The PDK used here is IHP SG13G2 with a modified .lib file: the timing, capacitance and power values were changed, while the .lef, .gds and wire RC files are unchanged. All results below are for the modified .lib, and differ from what the original PDK gives.

## config.mk

```make
export PLATFORM = ihp-sg13g2
export DESIGN_NAME = keypad_matrix_scanner
export DESIGN_NICKNAME = d
export VERILOG_FILES = /design/src/rtl/keypad_pkg.sv /design/src/rtl/sync_2ff.sv /design/src/rtl/keypad_matrix_scanner.sv
export SDC_FILE = /design/constraint.sdc
export NUM_CORES = 1
export LEC_CHECK = 0
export CAP_MARGIN = 10
export CORE_AREA = 18 18 152 155
export DETAILED_ROUTE_END_ITERATION = 16
export DIE_AREA = 0 0 170 173
export DONT_BUFFER_PORTS = 1
export GPL_TIMING_DRIVEN = 0
export LIB_FILES = /design/modified/sg13g2_stdcell_typ_1p20V_25C.lib
export SYNTH_ARGS = -nofsm -noshare
export SYNTH_HDL_FRONTEND = slang
export SYNTH_SLANG_ARGS = --single-unit
```

## constraint.sdc

```tcl
create_clock -name clk -period 2.7 [get_ports clk]
set_input_delay 0.135 -clock clk [delete_from_list [all_inputs] [get_ports clk]]
set_output_delay 0.135 -clock clk [all_outputs]
set_load 0.02 [all_outputs]
```

## src/rtl/keypad_pkg.sv

```systemverilog
// Shared types and helpers for the 4x4 keypad matrix scanner.
package keypad_pkg;

  localparam int NUM_COLS = 4;
  localparam int NUM_ROWS = 4;
  localparam int FRAME_W  = NUM_COLS * NUM_ROWS;

  typedef enum logic [1:0] {
    ST_IDLE,
    ST_DEBOUNCE,
    ST_PRESSED,
    ST_RELEASE
  } kp_state_e;

  typedef enum logic [1:0] {
    CLS_NONE,
    CLS_SINGLE,
    CLS_MULTI
  } frame_cls_e;

  typedef struct packed {
    frame_cls_e  cls;
    logic [3:0]  idx;   // bit index {col,row}, meaningful only for CLS_SINGLE
  } frame_class_t;

  // Popcount-style classification of a full scan frame.
  function automatic frame_class_t classify_frame(input logic [FRAME_W-1:0] f);
    frame_class_t r;
    logic [4:0]   cnt;
    cnt   = '0;
    r.idx = '0;
    for (int i = 0; i < FRAME_W; i++) begin
      if (f[i]) begin
        cnt   = cnt + 5'd1;
        r.idx = 4'(i);
      end
    end
    if (cnt == 5'd0)      r.cls = CLS_NONE;
    else if (cnt == 5'd1) r.cls = CLS_SINGLE;
    else                  r.cls = CLS_MULTI;
    return r;
  endfunction

endpackage

```

## src/rtl/sync_2ff.sv

```systemverilog
// Two-flop synchronizer; resets to all-ones so idle (pulled-up) rows read as released.
module sync_2ff #(
  parameter int WIDTH = 4
) (
  input  logic             clk,
  input  logic             rst,
  input  logic [WIDTH-1:0] d,
  output logic [WIDTH-1:0] q
);

  logic [WIDTH-1:0] meta_q;
  logic [WIDTH-1:0] sync_q;

  // Metastability chain, runs every clk regardless of scan tick.
  always_ff @(posedge clk or negedge rst) begin
    if (!rst) begin
      meta_q <= '1;
      sync_q <= '1;
    end else begin
      meta_q <= d;
      sync_q <= meta_q;
    end
  end

  assign q = sync_q;

endmodule

```

## src/rtl/keypad_matrix_scanner.sv

```systemverilog
// 4x4 keypad matrix scanner: column strobe, frame capture, debounce FSM.
module keypad_matrix_scanner
  import keypad_pkg::*;
#(
  parameter int DEBOUNCE_SCANS = 4
) (
  input  logic       clk,
  input  logic       rst,
  input  logic       CE,
  input  logic [3:0] row_in,
  output logic [3:0] column,
  output logic [3:0] key_code,
  output logic       key_valid,
  output logic       key_held
);

  localparam logic [3:0] DS = 4'(DEBOUNCE_SCANS);

  logic [3:0]         row_sync;
  logic [3:0]         row_s;
  logic [1:0]         col_idx_q, col_idx_d;
  logic [3:0]         column_q, column_d;
  logic [FRAME_W-1:0] frame_q, frame_d;
  logic [FRAME_W-1:0] frame_full;
  kp_state_e          state_q, state_d;
  logic [3:0]         cand_q, cand_d;
  logic [3:0]         dcnt_q, dcnt_d;
  logic [3:0]         dcnt_inc;
  logic [3:0]         key_code_q, key_code_d;
  logic               key_valid_q, key_valid_d;
  logic               key_held_q, key_held_d;
  logic               frame_done;
  logic               cand_hit;
  frame_class_t       fcls;

  sync_2ff #(.WIDTH(4)) u_row_sync (
    .clk (clk),
    .rst (rst),
    .d   (row_in),
    .q   (row_sync)
  );

  assign row_s = ~row_sync;

  // Current frame with the column being sampled this tick merged in.
  always_comb begin
    frame_full = frame_q;
    frame_full[{col_idx_q, 2'b00} +: 4] = row_s;
  end

  assign frame_done = CE && (col_idx_q == 2'd3);
  assign cand_hit   = frame_full[cand_q];
  assign dcnt_inc   = (dcnt_q == 4'hF) ? 4'hF : dcnt_q + 4'd1;

  // Classify the completed frame.
  always_comb begin
    fcls = classify_frame(frame_full);
  end

  // Next-state logic: scan advance on CE, debounce FSM on frame completion.
  always_comb begin
    col_idx_d   = col_idx_q;
    column_d    = column_q;
    frame_d     = frame_q;
    state_d     = state_q;
    cand_d      = cand_q;
    dcnt_d      = dcnt_q;
    key_code_d  = key_code_q;
    key_valid_d = 1'b0;
    key_held_d  = key_held_q;

    if (CE) begin
      col_idx_d = col_idx_q + 2'd1;
      column_d  = ~(4'b0001 << col_idx_d);
      frame_d   = frame_full;
    end

    if (frame_done) begin
      unique case (state_q)
        ST_IDLE: begin
          if (fcls.cls == CLS_SINGLE) begin
            cand_d = fcls.idx;
            dcnt_d = 4'd1;
            if (DS == 4'd1) begin
              state_d     = ST_PRESSED;
              key_code_d  = fcls.idx;
              key_valid_d = 1'b1;
              key_held_d  = 1'b1;
            end else begin
              state_d = ST_DEBOUNCE;
            end
          end
        end
        ST_DEBOUNCE: begin
          if (fcls.cls == CLS_SINGLE && fcls.idx == cand_q) begin
            dcnt_d = dcnt_inc;
            if (dcnt_inc >= DS) begin
              state_d     = ST_PRESSED;
              key_code_d  = cand_q;
              key_valid_d = 1'b1;
              key_held_d  = 1'b1;
            end
          end else begin
            state_d = ST_IDLE;
            dcnt_d  = 4'd0;
          end
        end
        ST_PRESSED: begin
          // Other keys are ignored while the candidate stays down (no rollover).
          if (!cand_hit) begin
            if (DS == 4'd1) begin
              state_d    = ST_IDLE;
              dcnt_d     = 4'd0;
              key_held_d = 1'b0;
            end else begin
              state_d = ST_RELEASE;
              dcnt_d  = 4'd1;
            end
          end
        end
        ST_RELEASE: begin
          if (!cand_hit) begin
            dcnt_d = dcnt_inc;
            if (dcnt_inc >= DS) begin
              state_d    = ST_IDLE;
              dcnt_d     = 4'd0;
              key_held_d = 1'b0;
            end
          end else begin
            // Release bounce: back to held without a new valid pulse.
            state_d = ST_PRESSED;
            dcnt_d  = 4'd0;
          end
        end
        default: state_d = ST_IDLE;
      endcase
    end
  end

  // State and registered outputs.
  always_ff @(posedge clk or negedge rst) begin
    if (!rst) begin
      col_idx_q   <= 2'd0;
      column_q    <= 4'b1110;
      frame_q     <= '0;
      state_q     <= ST_IDLE;
      cand_q      <= 4'd0;
      dcnt_q      <= 4'd0;
      key_code_q  <= 4'h0;
      key_valid_q <= 1'b0;
      key_held_q  <= 1'b0;
    end else begin
      col_idx_q   <= col_idx_d;
      column_q    <= column_d;
      frame_q     <= frame_d;
      state_q     <= state_d;
      cand_q      <= cand_d;
      dcnt_q      <= dcnt_d;
      key_code_q  <= key_code_d;
      key_valid_q <= key_valid_d;
      key_held_q  <= key_held_d;
    end
  end

  assign column    = column_q;
  assign key_code  = key_code_q;
  assign key_valid = key_valid_q;
  assign key_held  = key_held_q;

endmodule
```

## ihp-sg13g2_excerpts/config.mk

```make
# Some lines of ihp-sg13g2/config.mk
# The design's config.mk overrides what is set with ?=.
export DONT_USE_CELLS += \
sg13g2_lgcp_1 \
sg13g2_sighold \
sg13g2_slgcp_1 \
sg13g2_dfrbp_2
export IO_PLACER_V ?= Metal2
export IO_PLACER_H ?= Metal3
export MIN_ROUTING_LAYER    ?= Metal2
export MAX_ROUTING_LAYER    ?= Metal5
```

## ihp-sg13g2_excerpts/tech.lef

```lef
# Some lines of ihp-sg13g2/lef/sg13g2_tech.lef
LAYER Metal1
  TYPE ROUTING ;
  DIRECTION HORIZONTAL ;
  PITCH 0.42 ;
  WIDTH 0.16 ;
END Metal1
LAYER Metal2
  TYPE ROUTING ;
  DIRECTION VERTICAL ;
  PITCH 0.48 ;
  WIDTH 0.20 ;
END Metal2
LAYER Metal3
  TYPE ROUTING ;
  DIRECTION HORIZONTAL ;
  PITCH 0.42 ;
  WIDTH 0.20 ;
END Metal3
LAYER Metal4
  TYPE ROUTING ;
  DIRECTION VERTICAL ;
  PITCH 0.48 ;
  WIDTH 0.20 ;
END Metal4
LAYER Metal5
  TYPE ROUTING ;
  DIRECTION HORIZONTAL ;
  PITCH 0.42 ;
  WIDTH 0.20 ;
END Metal5
# Some lines of ihp-sg13g2/lef/sg13g2_stdcell.lef
SITE CoreSite
  CLASS CORE ;
  SIZE 0.48 BY 3.78 ;
END CoreSite
```

## ihp-sg13g2_excerpts/setRC.tcl

```tcl
# Some lines of ihp-sg13g2/setRC.tcl
# kohm/um and pF/um, for estimates until the routed wires are extracted.
set_layer_rc -layer Metal2 -resistance 2.53519E-03 -capacitance 1.69121E-04
set_layer_rc -layer Metal3 -resistance 1.54329E-03 -capacitance 1.82832E-04
set_layer_rc -layer Metal4 -resistance 6.31424E-04 -capacitance 1.66454E-04
set_layer_rc -layer Metal5 -resistance 6.84051E-04 -capacitance 8.57431E-05
set_wire_rc -signal -resistance 2.07259E-03 -capacitance 1.73072E-04
set_wire_rc -clock -resistance 2.48603E-03 -capacitance 1.44812E-04
```

## ihp-sg13g2_excerpts/modified/cells.lib

```liberty
/* modified .lib (not the original values) */
/* Excerpt of the modified library that the flow read. It holds, for a selection of cell families,
   the type with the most total area after synthesis (run 1). It also covers part of the worst setup
   path after synthesis (run 1). Some of that path's arcs have their delay table, with only the
   index points near the path's slews and loads. Where several tables fit an arc's edges, the
   slowest sets its delay; tables that set no delay on this path are left out. Further tables are
   examples, with their first few index points only. Everything else is left out. */
/* /design/modified/sg13g2_stdcell_typ_1p20V_25C.lib (modified) */
library (sg13g2_stdcell_typ_1p20V_25C) {
  delay_model : table_lookup;
  capacitive_load_unit (1,pf);
  leakage_power_unit : "1pW";
  time_unit : "1ns";
  voltage_unit : "1V";
  nom_voltage : 1.2;
  power_lut_template (POWER_7x7ds1) {
    variable_1 : input_transition_time;
    variable_2 : total_output_net_capacitance;
  }
  lu_table_template (TIMING_DELAY_7x7ds1) {
    variable_1 : input_net_transition;
    variable_2 : total_output_net_capacitance;
  }
  power_lut_template (passive_POWER_7x1ds1) {
    variable_1 : input_transition_time;
  }
  cell (sg13g2_a21o_1) {
    area : 12.7008;
    pin (X) {
      direction : "output";
      function : "((A1*A2)+B1)";
      timing () {
        related_pin : "A2";
        timing_sense : positive_unate;
        timing_type : combinational;
        when : "!B1";
        cell_fall (TIMING_DELAY_7x7ds1) {
          index_1 ("0.0186, 0.0966, 0.174");
          index_2 ("0.001, 0.0234");
          values ( \
            "0.110608, 0.181536", \
            "0.144984, 0.216636", \
            "0.168908, 0.242074" \
          );
        }
      }
    }
    pin (A1) {
      direction : "input";
      capacitance : 0.00353285;
    }
    pin (A2) {
      direction : "input";
      capacitance : 0.00364954;
    }
    pin (B1) {
      direction : "input";
      capacitance : 0.00342112;
    }
  }
  cell (sg13g2_a21oi_1) {
    area : 9.072;
    cell_leakage_power : 91.5816;
    pin (Y) {
      direction : "output";
      function : "!((A1*A2)+B1)";
    }
    pin (A1) {
      direction : "input";
      capacitance : 0.0039181;
    }
    pin (A2) {
      direction : "input";
      capacitance : 0.00396434;
    }
    pin (B1) {
      direction : "input";
      capacitance : 0.00374178;
    }
  }
  cell (sg13g2_and2_1) {
    area : 9.072;
    cell_leakage_power : 137.61;
    pin (X) {
      direction : "output";
      function : "(A*B)";
    }
    pin (A) {
      direction : "input";
      capacitance : 0.00284767;
    }
    pin (B) {
      direction : "input";
      capacitance : 0.00284045;
    }
  }
  cell (sg13g2_and2_2) {
    area : 10.8864;
    pin (X) {
      direction : "output";
      function : "(A*B)";
      timing () {
        related_pin : "B";
        timing_sense : positive_unate;
        timing_type : combinational;
        cell_rise (TIMING_DELAY_7x7ds1) {
          index_1 ("0.0186, 0.0966, 0.174");
          index_2 ("0.001, 0.0468");
          values ( \
            "0.0907008, 0.172429", \
            "0.125985, 0.208454", \
            "0.151838, 0.23615" \
          );
        }
      }
    }
    pin (A) {
      direction : "input";
      capacitance : 0.00284328;
    }
    pin (B) {
      direction : "input";
      capacitance : 0.00285961;
    }
  }
  cell (sg13g2_buf_1) {
    area : 7.2576;
    cell_leakage_power : 94.8726;
    pin (X) {
      direction : "output";
      function : "A";
    }
    pin (A) {
      direction : "input";
      capacitance : 0.00219549;
    }
  }
  cell (sg13g2_buf_4) {
    area : 14.5152;
    pin (X) {
      direction : "output";
      function : "A";
      timing () {
        related_pin : "A";
        timing_sense : positive_unate;
        timing_type : combinational;
        cell_fall (TIMING_DELAY_7x7ds1) {
          index_1 ("0.0186, 0.0966, 0.174");
          index_2 ("0.001, 0.0936");
          values ( \
            "0.0674402, 0.136778", \
            "0.107833, 0.178259", \
            "0.134487, 0.207167" \
          );
        }
      }
    }
    pin (A) {
      direction : "input";
      capacitance : 0.00359109;
    }
  }
  cell (sg13g2_dfrbpq_1) {
    area : 48.9888;
    cell_leakage_power : 724.933;
    pin (Q) {
      direction : "output";
      function : "IQ";
      timing () {
        related_pin : "CLK";
        timing_sense : non_unate;
        timing_type : rising_edge;
        cell_fall (TIMING_DELAY_7x7ds1) {
          index_1 ("0.0186, 0.0966, 0.174");
          index_2 ("0.001, 0.0234, 0.039");
          values ( \
            "0.169714, 0.23003, 0.268104", \
            "0.211083, 0.271538, 0.309763", \
            "0.238895, 0.299318, 0.337501" \
          );
        }
      }
    }
    pin (CLK) {
      direction : "input";
      capacitance : 0.00301895;
      internal_power () {
        rise_power (passive_POWER_7x1ds1) {
          index_1 ("0.0186, 0.0966");
          values ( \
            "0.00894791, 0.00863501" \
          );
        }
      }
    }
    pin (D) {
      direction : "input";
      capacitance : 0.00154739;
    }
    pin (RESET_B) {
      direction : "input";
      capacitance : 0.00554446;
    }
    ff (IQ,IQN) {
      clear : "RESET_B'";
      clocked_on : "CLK";
      next_state : "D";
    }
  }
  cell (sg13g2_inv_1) {
    area : 5.4432;
    cell_leakage_power : 71.8236;
    pin (Y) {
      direction : "output";
      function : "!(A)";
      timing () {
        related_pin : "A";
        timing_sense : negative_unate;
        timing_type : combinational;
        cell_rise (TIMING_DELAY_7x7ds1) {
          index_1 ("0.0186, 0.0966");
          index_2 ("0.001, 0.0234, 0.039");
          values ( \
            "0.0203591, 0.0840479, 0.126856", \
            "0.0394351, 0.126105, 0.170619" \
          );
        }
      }
    }
    pin (A) {
      direction : "input";
      capacitance : 0.0026954;
    }
  }
  cell (sg13g2_mux2_1) {
    area : 18.144;
    cell_leakage_power : 187.218;
    pin (X) {
      direction : "output";
      function : "(!S*A0)+(S*A1)";
      timing () {
        related_pin : "S";
        timing_sense : negative_unate;
        timing_type : combinational;
        when : "(A0 * !A1)";
        cell_rise (TIMING_DELAY_7x7ds1) {
          index_1 ("0.0186, 0.0966");
          index_2 ("0.001, 0.0234");
          values ( \
            "0.0866715, 0.138603", \
            "0.111647, 0.163657" \
          );
        }
      }
      internal_power () {
        related_pin : "S";
        rise_power (POWER_7x7ds1) {
          index_1 ("0.0186, 0.0966");
          index_2 ("0.001, 0.0234, 0.039");
          values ( \
            "0.010166, 0.0105923, 0.0106231", \
            "0.0100637, 0.0104683, 0.0105337" \
          );
        }
      }
    }
    pin (A0) {
      direction : "input";
      capacitance : 0.0030308;
    }
    pin (A1) {
      direction : "input";
      capacitance : 0.00314422;
    }
    pin (S) {
      direction : "input";
      capacitance : 0.00550484;
    }
  }
  cell (sg13g2_nand2_1) {
    area : 7.2576;
    cell_leakage_power : 59.3093;
    pin (Y) {
      direction : "output";
      function : "!(A*B)";
    }
    pin (A) {
      direction : "input";
      capacitance : 0.00288593;
    }
    pin (B) {
      direction : "input";
      capacitance : 0.00297812;
    }
  }
  cell (sg13g2_nand3_1) {
    area : 9.072;
    pin (Y) {
      direction : "output";
      function : "!(A*B*C)";
      timing () {
        related_pin : "C";
        timing_sense : negative_unate;
        timing_type : combinational;
        cell_fall (TIMING_DELAY_7x7ds1) {
          index_1 ("0.0186, 0.0966");
          index_2 ("0.001, 0.0234");
          values ( \
            "0.0342907, 0.115508", \
            "0.0497357, 0.134258" \
          );
        }
      }
    }
    pin (A) {
      direction : "input";
      capacitance : 0.00287977;
    }
    pin (B) {
      direction : "input";
      capacitance : 0.00300949;
    }
    pin (C) {
      direction : "input";
      capacitance : 0.00297917;
    }
  }
  cell (sg13g2_nor2_1) {
    area : 7.2576;
    cell_leakage_power : 89.5574;
    pin (Y) {
      direction : "output";
      function : "!(A+B)";
      timing () {
        related_pin : "A";
        timing_sense : negative_unate;
        timing_type : combinational;
        cell_rise (TIMING_DELAY_7x7ds1) {
          index_1 ("0.0186, 0.0966, 0.174");
          index_2 ("0.001, 0.0234");
          values ( \
            "0.0255882, 0.105479", \
            "0.0400225, 0.124464", \
            "0.0478655, 0.14103" \
          );
        }
      }
    }
    pin (A) {
      direction : "input";
      capacitance : 0.0035576;
    }
    pin (B) {
      direction : "input";
      capacitance : 0.0034153;
    }
  }
  cell (sg13g2_o21ai_1) {
    area : 9.072;
    cell_leakage_power : 129.173;
    pin (Y) {
      direction : "output";
      function : "!((A1+A2)*B1)";
      timing () {
        related_pin : "B1";
        timing_sense : negative_unate;
        timing_type : combinational;
        when : "(!A1 * A2)";
        cell_fall (TIMING_DELAY_7x7ds1) {
          index_1 ("0.0186, 0.0966");
          index_2 ("0.001, 0.0234");
          values ( \
            "0.024426, 0.100337", \
            "0.041055, 0.131924" \
          );
        }
      }
      internal_power () {
        related_pin : "B1";
        rise_power (POWER_7x7ds1) {
          index_1 ("0.0186, 0.0966, 0.174");
          index_2 ("0.001, 0.0234");
          values ( \
            "0.00205411, 0.00267701", \
            "0.00186809, 0.00239073", \
            "0.00204793, 0.00221528" \
          );
        }
      }
    }
    pin (A1) {
      direction : "input";
      capacitance : 0.00333783;
    }
    pin (A2) {
      direction : "input";
      capacitance : 0.00330719;
    }
    pin (B1) {
      direction : "input";
      capacitance : 0.00317753;
    }
  }
  cell (sg13g2_or2_1) {
    area : 9.072;
    cell_leakage_power : 130.98;
    pin (X) {
      direction : "output";
      function : "(A+B)";
      timing () {
        related_pin : "A";
        timing_sense : positive_unate;
        timing_type : combinational;
        cell_rise (TIMING_DELAY_7x7ds1) {
          index_1 ("0.0186, 0.0966, 0.174");
          index_2 ("0.001, 0.0234, 0.039");
          values ( \
            "0.0343837, 0.074628, 0.101122", \
            "0.0570535, 0.0976171, 0.124144", \
            "0.0716732, 0.112767, 0.139268" \
          );
        }
      }
    }
    pin (A) {
      direction : "input";
      capacitance : 0.00264156;
    }
    pin (B) {
      direction : "input";
      capacitance : 0.00245792;
    }
  }
  cell (sg13g2_xnor2_1) {
    area : 14.5152;
    cell_leakage_power : 175.29;
    pin (Y) {
      direction : "output";
      function : "!(A^B)";
      timing () {
        related_pin : "B";
        timing_sense : positive_unate;
        timing_type : combinational;
        when : "A";
        cell_rise (TIMING_DELAY_7x7ds1) {
          index_1 ("0.174, 0.3294");
          index_2 ("0.001, 0.0234");
          values ( \
            "0.0900425, 0.141269", \
            "0.112356, 0.165431" \
          );
        }
      }
    }
    pin (A) {
      direction : "input";
      capacitance : 0.00702724;
    }
    pin (B) {
      direction : "input";
      capacitance : 0.00636039;
    }
  }
}
```

Results with the modified .lib:
# After elaboration in Yosys (flattened, before gate mapping)
# Index checks and enable logic that the tools add are counted.
# word_totals
register_bits	46
output_inout_bits	10
# classes
addsub	18
n_lt_le_gt_ge	2
n_eq_ne	16
shift	3
mux	59
bitwise	2
reduce_logical	10
# op_table
cell	n
2-to-1 mux 4 bit	20
adder 5 x 1 -> 5 bit, second input constant	15
2-to-1 mux 5 bit	15
bitwise mux 16 bit	1
2-to-1 mux 2 bit	8
one-hot mux 4 bit (4 select lines)	1
variable shift 4 x 6 -> 16 bit, first input constant	1
variable part select 4 x 6 -> 16 bit	1
!= test 2 bit, second input constant	6
2-to-1 mux 1 bit	11
inverter 4 bit	2
one-hot mux 2 bit (4 select lines)	1
equality test 2 bit, second input constant	3
!= test 3 bit, second input constant	2
negation 4 -> 6 bit	1
AND reduction 3 bit	2
AND reduction 6 bit	1
equality test 5 x 1 -> 1 bit, second input constant	1
logical NOT 5 bit	1
less-than comparator 4 x 5 -> 1 bit, second input constant	1
AND reduction 5 bit	1
adder 4 x 1 -> 4 bit, second input constant	1
binary-select mux 1 bit (select 4 bit)	1
equality test 2 x 1 -> 1 bit, second input constant	2
10 further kinds	11

# Logic depth before layout (Yosys ltp)
# Gate-level depths: netlist (run 1).
# depth
ltp_word	42
ltp_mapped	12
ltp_nobuf	9

# Hierarchy
# Synthesis (run 1) repeated with hierarchy kept, for this count alone.
# unflattened
hier_cells	355
hier_area_um2	5470.2
# modules_own_cells
module	n_inst	cells_per_inst	area_per_inst_um2
keypad_matrix_scanner	1	339	5020.2
sync_2ff	1	16	450.0

# Least setup slack after synthesis (run 1)
# No wires, ideal clock.
# synth_timing
path_kind	reg-to-reg
from	reg col_idx_q[1]
to	reg key_code_q[0], in the netlist key_code[0]
setup_ns	0.128
arrival_time_ns	1.395
setup_slack_ns	1.177
stages_incl_launch_ff	13
synth_period_minus_slack_ns	1.523
path_cell_list	dfrbpq_1 -> buf_8 -> nand2b_1 -> buf_4 -> mux2_1 -> o21ai_1 -> a21o_1 -> a221oi_1 -> xnor2_1 -> and2_2 -> nand3_1 -> buf_4 -> mux2_1
# synth_between
elab_chain_len	40
word_cells_on_any_way	60
# synth_rtl
item	line_no	rtl
start, declared	keypad_matrix_scanner.sv:21	logic [1:0] col_idx_q, col_idx_d;
start signal, assigned	keypad_matrix_scanner.sv:153	col_idx_q <= col_idx_d;
negation 4 -> 6 bit	keypad_matrix_scanner.sv:48	frame_full[{col_idx_q, 2'b00} +: 4] = row_s;
variable part select 4 x 6 -> 16 bit / variable shift 4 x 6 -> 16 bit (equally long branches)	keypad_matrix_scanner.sv:48	
bitwise mux 16 bit	keypad_matrix_scanner.sv:48	
2-to-1 mux 1 bit	keypad_pkg.sv:33	if (f[i]) begin
adder 5 x 1 -> 5 bit	keypad_pkg.sv:34	cnt = cnt + 5'd1;
2-to-1 mux 5 bit	keypad_pkg.sv:33	
adder 5 x 1 -> 5 bit	keypad_pkg.sv:34	
2-to-1 mux 5 bit	keypad_pkg.sv:33	
[... 24 more ...]	--	
adder 5 x 1 -> 5 bit	keypad_pkg.sv:34	
2-to-1 mux 5 bit	keypad_pkg.sv:33	
equality test 5 x 1 -> 1 bit	keypad_pkg.sv:39	else if (cnt == 5'd1) r.cls = CLS_SINGLE;
2-to-1 mux 2 bit	keypad_pkg.sv:39	
2-to-1 mux 2 bit	keypad_pkg.sv:38	if (cnt == 5'd0) r.cls = CLS_NONE;
equality test 2 x 1 -> 1 bit	keypad_matrix_scanner.sv:95	if (fcls.cls == CLS_SINGLE && fcls.idx == cand_q) begin
logical AND 1 bit	keypad_matrix_scanner.sv:95	
AND reduction 4 bit (no line) (*)	--	
end signal, assigned	keypad_matrix_scanner.sv:159	key_code_q <= key_code_d;
end, declared	keypad_matrix_scanner.sv:29	logic [3:0] key_code_q, key_code_d;
# Every way passes the cells marked *; elsewhere a longest branch is shown, timed or not.
# A chain may end at the register's enable or synchronous reset.

# Worst setup path in the final report (run 1)
# layout_timing
from	reg col_idx_q[1]
to	reg key_held_q, in the netlist key_held
# layout_between
elab_chain_len	41
word_cells_on_any_way	64
# layout_rtl
item	line_no	rtl
negation 4 -> 6 bit	keypad_matrix_scanner.sv:48	
variable part select 4 x 6 -> 16 bit / variable shift 4 x 6 -> 16 bit (equally long branches)	keypad_matrix_scanner.sv:48	
bitwise mux 16 bit	keypad_matrix_scanner.sv:48	
2-to-1 mux 1 bit	keypad_pkg.sv:33	
adder 5 x 1 -> 5 bit	keypad_pkg.sv:34	
2-to-1 mux 5 bit	keypad_pkg.sv:33	
adder 5 x 1 -> 5 bit	keypad_pkg.sv:34	
2-to-1 mux 5 bit	keypad_pkg.sv:33	
[... 25 more ...]	--	
2-to-1 mux 5 bit	keypad_pkg.sv:33	
equality test 5 x 1 -> 1 bit	keypad_pkg.sv:39	
2-to-1 mux 2 bit	keypad_pkg.sv:39	
2-to-1 mux 2 bit	keypad_pkg.sv:38	
equality test 2 x 1 -> 1 bit	keypad_matrix_scanner.sv:95	
logical AND 1 bit	keypad_matrix_scanner.sv:95	
!= test 2 bit (no line)	--	
AND reduction 6 bit (no line) (*)	--	
end signal, assigned	keypad_matrix_scanner.sv:161	key_held_q <= key_held_d;
end, declared	keypad_matrix_scanner.sv:31	logic key_held_q, key_held_d;
# Every way passes the cells marked *; elsewhere a longest branch is shown, timed or not. The select of a mux whose other input is x is not followed.

# Cells and area after synthesis (run 1), for the excerpt's cell types
# synth_cells_by_type
lib_cell	n	area_um2
dfrbpq_1	46	2253.5
mux2_1	31	562.5
o21ai_1	49	444.5
nand2_1	33	239.5
nor2_1	26	188.7
xnor2_1	11	159.7
a21oi_1	17	154.2
nand3_1	17	154.2
inv_1	25	136.1
buf_1	16	116.1
and2_1	11	99.8
or2_1	11	99.8
a21o_1	5	63.5
buf_4	3	43.5
and2_2	1	10.9
other types (18)	71	854.4
all cells	373	5580.9

# Worst setup path after synthesis (run 1), arc by arc
# No wires, ideal clock.
# synth_path_start
path_kind	reg-to-reg
launch_clock_arrival_ns	0.0000
# synth_path_arcs
lib_cell	pins	edges	input_slew_ns	fanout	output_load_pF	cell_delay_ns
dfrbpq_1	CLK to Q	rise to fall	0.0000	1	0.0082	0.1792
buf_8	A to X	fall to fall	0.0386	9	0.0312	0.0899
nand2b_1	A_N to Y	fall to fall	0.0300	2	0.0089	0.0608
buf_4	A to X	fall to fall	0.0404	10	0.0420	0.1096
mux2_1	S to X	fall to rise	0.0504	1	0.0033	0.1021
o21ai_1	B1 to Y	rise to fall	0.0252	1	0.0036	0.0348
a21o_1	A2 to X	fall to fall	0.0353	1	0.0038	0.1269
a221oi_1	B1 to Y	fall to rise	0.0331	2	0.0095	0.1941
xnor2_1	B to Y	rise to rise	0.2048	2	0.0060	0.1060
and2_2	B to X	rise to rise	0.0803	5	0.0164	0.1464
nand3_1	C to Y	rise to fall	0.0557	1	0.0034	0.0506
buf_4	A to X	fall to fall	0.0415	6	0.0286	0.1001
mux2_1	S to X	fall to rise	0.0401	1	0.0015	0.0948
# synth_path_end
arrival_time_ns	1.3951
required_time_ns	2.5717
setup_slack_ns	1.1766

Results with the modified .lib:
==> flow_summary.ini, run 1 <==
[synth]
ys_warn_count = 1
synth_fp_nets = 380
synthFlopType = dfrbpq_1
avgSynthCellArea_um2 = 15.0
syn_inst = 373
mappedNetlistArea_um2 = 5580
seq_area_frac_synth = 0.404
yosysUniqueCellTypes = 33
ys_ff_latch = 46

[timing]
setup_violations = 0
slew_headroom = 0.723
hold_violations = 0
fin_crit_sh = 0.828
rsz0062_at_grt = no
fin_setup_tns_ns = 0
drv_fanout = 3
period_needed_ns = 2.24
slew_viol_final = 0
worstMarginPinSlew_ns = 0.694
fmax_mhz = 447
skew_ns = 0.0171

[setup_path]
reg2reg_depth = 14
r2r_end = key_held$_DFFE_PN0P_
cp_cell_sequence = buf_8, buf_1, nand2b_1, buf_4, buf_1, mux2_1, o21ai_1, a21o_1, a221oi_1, xnor2_1, and2_2, nand3_1, buf_4, a22oi_1
critical_path.slowest_cell = a221oi_1
slowest_delay_ns = 0.28
critPathLaunchType = register
cp.required_ns = 2.81
worstPathArrival_ns = 2.35
endpoint_kind = register
r2r-start = col_idx_q[1]$_DFFE_PN0P_
crit_type = register to register
crit_fanout = 8
r2r_slack_ns = 0.46

[cts]
cts_made_buffers = 9
clock_sinks = 46
clk_latency_ns = 0.27
clock_path_buffers = 2
h-tree-depth = 3
clockRootBuffer = buf_4
path_clk_slew_ns = 0.06
cts_tree = built

[drt]
avgRoutedWirePerCell_um = 28.0
remaining_drc_errors = 0
vias_per_cell = 6.70
wl_mm = 11.6
dr.pass1.iters = 4
drt-initial-drc-count = 232
ant_nets = 0
vias = 2780

[floorplanning]
dieArea_um2 = 29400
core_area_um2 = 18200
initial_utilization = 0.307
die_h_um = 173
placementRows = 36
tap_cells = 0
die_width_um = 170
io_pins = 17

[finish]
layout_common_cells = o21ai_1 (49), dfrbpq_1 (46), buf_1 (38), nand2_1 (33), mux2_1 (31)
post-route-util = 0.332
layout.cells.non_filler = 415
antenna_cells = 0
n_fill_cell = 1193
flow.area_growth_from_synthesis_pct = 8.03
final_nets = 422
drive_above_1_share = 0.0458
final_common_cell = o21ai_1

[placement]
dpl.hpwl_mm = 8.52
gp_congestion = 0.462
portBuffers = 0
dpl.cell_count = 395

[global_routing]
antenna_found_initial = 0
grt_pass1_vias = 2671
grt_overflow_total = 0
grt_pass1_wl_mm = 17.7
grt.total_usage = 0.0528
grt_max_degree = 47

[power_and_ir_drop]
p_leak_nw = 816
ir_worst_vdd_v = 0.00453
power-per-cell-area_nw_per_um2 = 482

[status]
violations = max-fanout violations
status = finished, violations left

[min_path]
min_path_cells = 3
worstHoldStart = CE
hp-class = input port to register
holdPathEnd = frame_q[14]$_DFFE_PN0P_

[flow_run]
maxCapViolCount = 0
worst max path at each step:
stage,from,slack [ns],end,cells after the start
6_report,col_idx_q[1]$_DFFE_PN0P_,0.46,key_held$_DFFE_PN0P_,14
5_1_grt,col_idx_q[1]$_DFFE_PN0P_,0.27,key_held$_DFFE_PN0P_,14
4_1_cts,col_idx_q[1]$_DFFE_PN0P_,0.48,key_code[2]$_DFFE_PN0P_,14
3_5_place_dp,col_idx_q[1]$_DFFE_PN0P_,0.53,key_code[0]$_DFFE_PN0P_,14
3_3_place_gp,u_row_sync.q[3]$_DFF_PN1_,0.91,key_code[1]$_DFFE_PN0P_,11
2_1_floorplan,col_idx_q[1]$_DFFE_PN0P_,1.18,key_code[0]$_DFFE_PN0P_,12
registers in the layout, indices dropped and copies added, names as in the netlist:
signal,cells
key_held,1
state_q,2
dcnt_q,4
u_row_sync.meta_q,4
key_valid,1
key_code,4
col_idx_q,2
cand_q,4
u_row_sync.q,4
frame_q,16
column,4
cell families (layout without fill, tap and decap cells):
group | count (synthesis) | in the layout | share of synthesized area
buffers and inverters | 46 | 88 | 0.0588
flip-flops | 46 | 46 | 0.404
multiplexers | 34 | 34 | 0.118
AND/OR/NAND/NOR | 150 | 150 | 0.237
AO/OA/AOI/OAI | 82 | 82 | 0.143
XOR/XNOR | 15 | 15 | 0.0390
layout make-up:
class / count / area [um^2] / share of cell area
multi-input cells: 281 / 3000 / 0.497
flip-flops and latches: 46 / 2250 / 0.374
repair buffers: 31 / 307 / 0.0509
plain buffers: 21 / 192 / 0.0319
inverters: 25 / 136 / 0.0226
clock buffers: 9 / 131 / 0.0217
clock inverters: 2 / 10.9 / 0.00181
through the flow:
| stage | power (W) | area, um^2 | worst slack (ns) | hold WS, ns |
|---|---|---|---|---|
| after floorplan | 0.00222 | 5580 | 1.18 | 0.190 |
| after global placement | 0.00246 | 5580 | 0.907 | 0.191 |
| final | 0.00291 | 6030 | 0.465 | 0.0846 |
| after detailed placement | 0.00255 | 5740 | 0.529 | 0.192 |
| after global routing | 0.00310 | 6030 | 0.274 | 0.0775 |
| after CTS | 0.00288 | 5950 | 0.477 | 0.000228 |
synth_stat cells (2+ instances only):
library cell  instances  share of area
a221oi_1              4          0.010
xnor2_1              11          0.029
nand2b_1              9          0.015
a22oi_1               6          0.012
nand3b_1              8          0.018
nor3_1               11          0.018
nor2b_1               8          0.013
a21oi_1              17          0.028
buf_1                16          0.021
buf_4                 3         0.0078
inv_1                25          0.024
nand3_1              17          0.028
nor4_1                2         0.0039
mux2_1               31           0.10
or2_1                11          0.018
mux4_1                2          0.014
nor2_1               26          0.034
nand2_1              33          0.043
and3_1                3         0.0068
and2_1               11          0.018
or3_1                 2         0.0046
a21o_1                5          0.011
xor2_1                4          0.010
o21ai_1              49          0.080
nand4_1               6          0.012
dfrbpq_1             46           0.40
timing repair:
item,4_1_cts,5_1_grt
hold endpoints to repair,4,3
resized for setup,0,0
hold buffers,4,5
endpoints found under the setup margin,0,0
setup buffers,0,0
layer usage:
metal / share of wire / routed length (um) / up-vias / GRT usage
Metal1: - / - / 1404 / -
Metal5: 0.0030 / 35 / - / 0
Metal2: 0.48 / 5600 / 1294 / 0.129
Metal4: 0.059 / 685 / 2 / 0
Metal3: 0.46 / 5300 / 80 / 0.0863
power breakdown:
part	internal, W	switching (W)
logic	0.000694	0.000836
clock network	0.000158	0.000161
registers	0.000936	0.000121
total	0.00179	0.00112
critical path: cells and delay by family, from the launching register on:
kind / cells / cell delay [ns]
buffers and inverters: 5 / 0.71
and+or+nand+nor: 3 / 0.33
DFF: 1 / 0.22
muxes: 1 / 0.12
xor gates and xnor gates: 1 / 0.15
AOI/OAI and AO/OA: 4 / 0.55
Power figures use the tool's default switching activity.
==> run 2: changes to the inputs <==
- clock period: 2.7 -> 1.9 ns (I/O delays scaled with it)
Results with the modified .lib:
==> run 2 against run 1 <==
Against the previous run:
- the run now ends clean
- flip-flop and latch count unchanged
- clock-buffer cell count did not move
- register-to-register slack worse by 0.38 ns
- hold slack worse by 0.042 ns
- clock skew down 0.00084 ns
- non-clock buffer count up 25
- wire length rose by 4.1%
- combinational power rose by 67%
- largest cell class unchanged
- highest routed layer unchanged
==> flow_summary.ini, run 2 (synthesis gave the netlist of run 1 again) <==
[cts]
cts_tree = built
clock_path_buffers = 2
clockRootBuffer = buf_4
h-tree-depth = 3
clk_latency_ns = 0.27
path_clk_slew_ns = 0.06
cts_made_buffers = 9
clock_sinks = 46

[global_routing]
antenna_found_initial = 0
grt_max_degree = 36
grt_pass1_wl_mm = 18.1
grt_pass1_vias = 2725
grt_overflow_total = 0
grt.total_usage = 0.0541

[setup_path]
crit_type = register to register
endpoint_kind = register
critical_path.slowest_cell = dfrbpq_2
cp_cell_sequence = buf_8, buf_8, nand2b_2, buf_16, mux2_1, a221oi_1, o21ai_1, buf_1, buf_1, buf_1, buf_1, buf_1, buf_1, buf_1, buf_1, mux2_1
worstPathArrival_ns = 1.95
path_common_cell = buf_1
crit_fanout = 8
critPathLaunchType = register
slowest_delay_ns = 0.22
cp.required_ns = 2.03

[placement]
dpl.cell_count = 395
place_ws_ns = -0.271
dpl.hpwl_mm = 8.52
portBuffers = 0
gp_congestion = 0.462

[timing]
drv_fanout = 0
slew_headroom = 0.864
fmax_mhz = 551
period_needed_ns = 1.81
hold_ws_ns = 0.0427
finalWorstSetupSlack_ns = 0.0863
skew_ns = 0.0162
setup_violations = 0
hold_violations = 0
fin_crit_sh = 0.955
worstMarginPinSlew_ns = 0.341
slew_viol_final = 0

[status]
status = completed

[floorplanning]
core_area_um2 = 18200
tap_cells = 0
dieArea_um2 = 29400
die_h_um = 173
die_width_um = 170
placementRows = 36
initial_utilization = 0.307
io_pins = 17

[finish]
layout_common_cells = buf_1 (51), o21ai_1 (49), dfrbpq_1 (45), nand2_1 (33), mux2_1 (31)
post-route-util = 0.349
final_nets = 447
final_common_cell = buf_1
regMostFlops = frame_q
antenna_cells = 0
largest_register_ffs = 16
layout.cells.non_filler = 440
drive_above_1_share = 0.0864
flow.area_growth_from_synthesis_pct = 13.7

[power_and_ir_drop]
ir_worst_vdd_v = 0.00808
p_leak_nw = 800
finalPower_w = 0.00451
power-per-cell-area_nw_per_um2 = 711

[flow_run]
maxCapViolCount = 0

[drt]
wl_mm = 12.1
remaining_drc_errors = 0
dr.pass1.iters = 4
vias = 2933
drt-initial-drc-count = 206
avgRoutedWirePerCell_um = 27.5
vias_per_cell = 6.67
ant_nets = 0

[min_path]
hp-class = input port to register
run 2: path summary, 6_finish.rpt:
kind / start / to / slack, ns / depth (start not counted)
setup / recovery: col_idx_q[1]$_DFFE_PN0P_ / cand_q[1]$_DFFE_PN0P_ / 0.09 / 16
hold / removal: CE / frame_q[14]$_DFFE_PN0P_ / 0.04 / 3
setup reg to reg: col_idx_q[1]$_DFFE_PN0P_ / cand_q[1]$_DFFE_PN0P_ / 0.09 / 16
hold reg to reg: u_row_sync.meta_q[2]$_DFF_PN1_ / u_row_sync.q[2]$_DFF_PN1_ / 0.22 / 0
max in group asynchronous: rst / frame_q[1]$_DFFE_PN0P_ / 0.52 / 5
min in group asynchronous: rst / key_valid$_DFF_PN0_ / 0.49 / 1
run 2: per-layer routing:
layer | part of all wire | wire (um) | up-vias | global-route usage
Metal4 | 0.047 | 567 | 2 | 0
Metal3 | 0.45 | 5470 | 100 | 0.0885
Metal2 | 0.50 | 6040 | 1376 | 0.132
Metal1 | - | - | 1455 | -
Metal5 | 0.0012 | 14 | - | 0
run 2: where the power goes:
part	switching (W)	internal, W
sequential	0.000173	0.00133
clock	0.000227	0.000224
combinational	0.00129	0.00127
run 2: critical path: cells and delay by family, from the launching register on:
kind / cells / cell delay, ns
buffers and inverters: 11 / 0.89
multiplexers: 2 / 0.17
AND/OR/NAND/NOR: 1 / 0.10
flip-flops: 1 / 0.22
AO/OA/AOI/OAI: 2 / 0.30
run 2: through the flow:
step           instance area (um^2)  TNS [ns]
3_3_place_gp                   5580         0
5_1_grt                        6340   -0.0279
3_5_place_dp                   5740     -2.62
4_1_cts                        6130         0
2_1_floorplan                  5580         0
6_report                       6340         0
run 2: repair_timing:
item	CTS	global route
endpoints found under the hold margin	39	0
endpoints found under the setup margin	16	14
hold buffers	6	0
resized for setup	10	21
pin swaps	3	7
setup buffers	12	10
run 2: layout make-up:
| class | instances | area [um^2] |
|---|---|---|
| plain buffers | 20 | 189 |
| inverters | 25 | 138 |
| multi-input cells | 281 | 3010 |
| repair buffers | 57 | 610 |
| fillers | 1179 | 11800 |
| flip-flops and latches | 46 | 2260 |
| clock buffers | 9 | 131 |
| clock inverters | 2 | 10.9 |
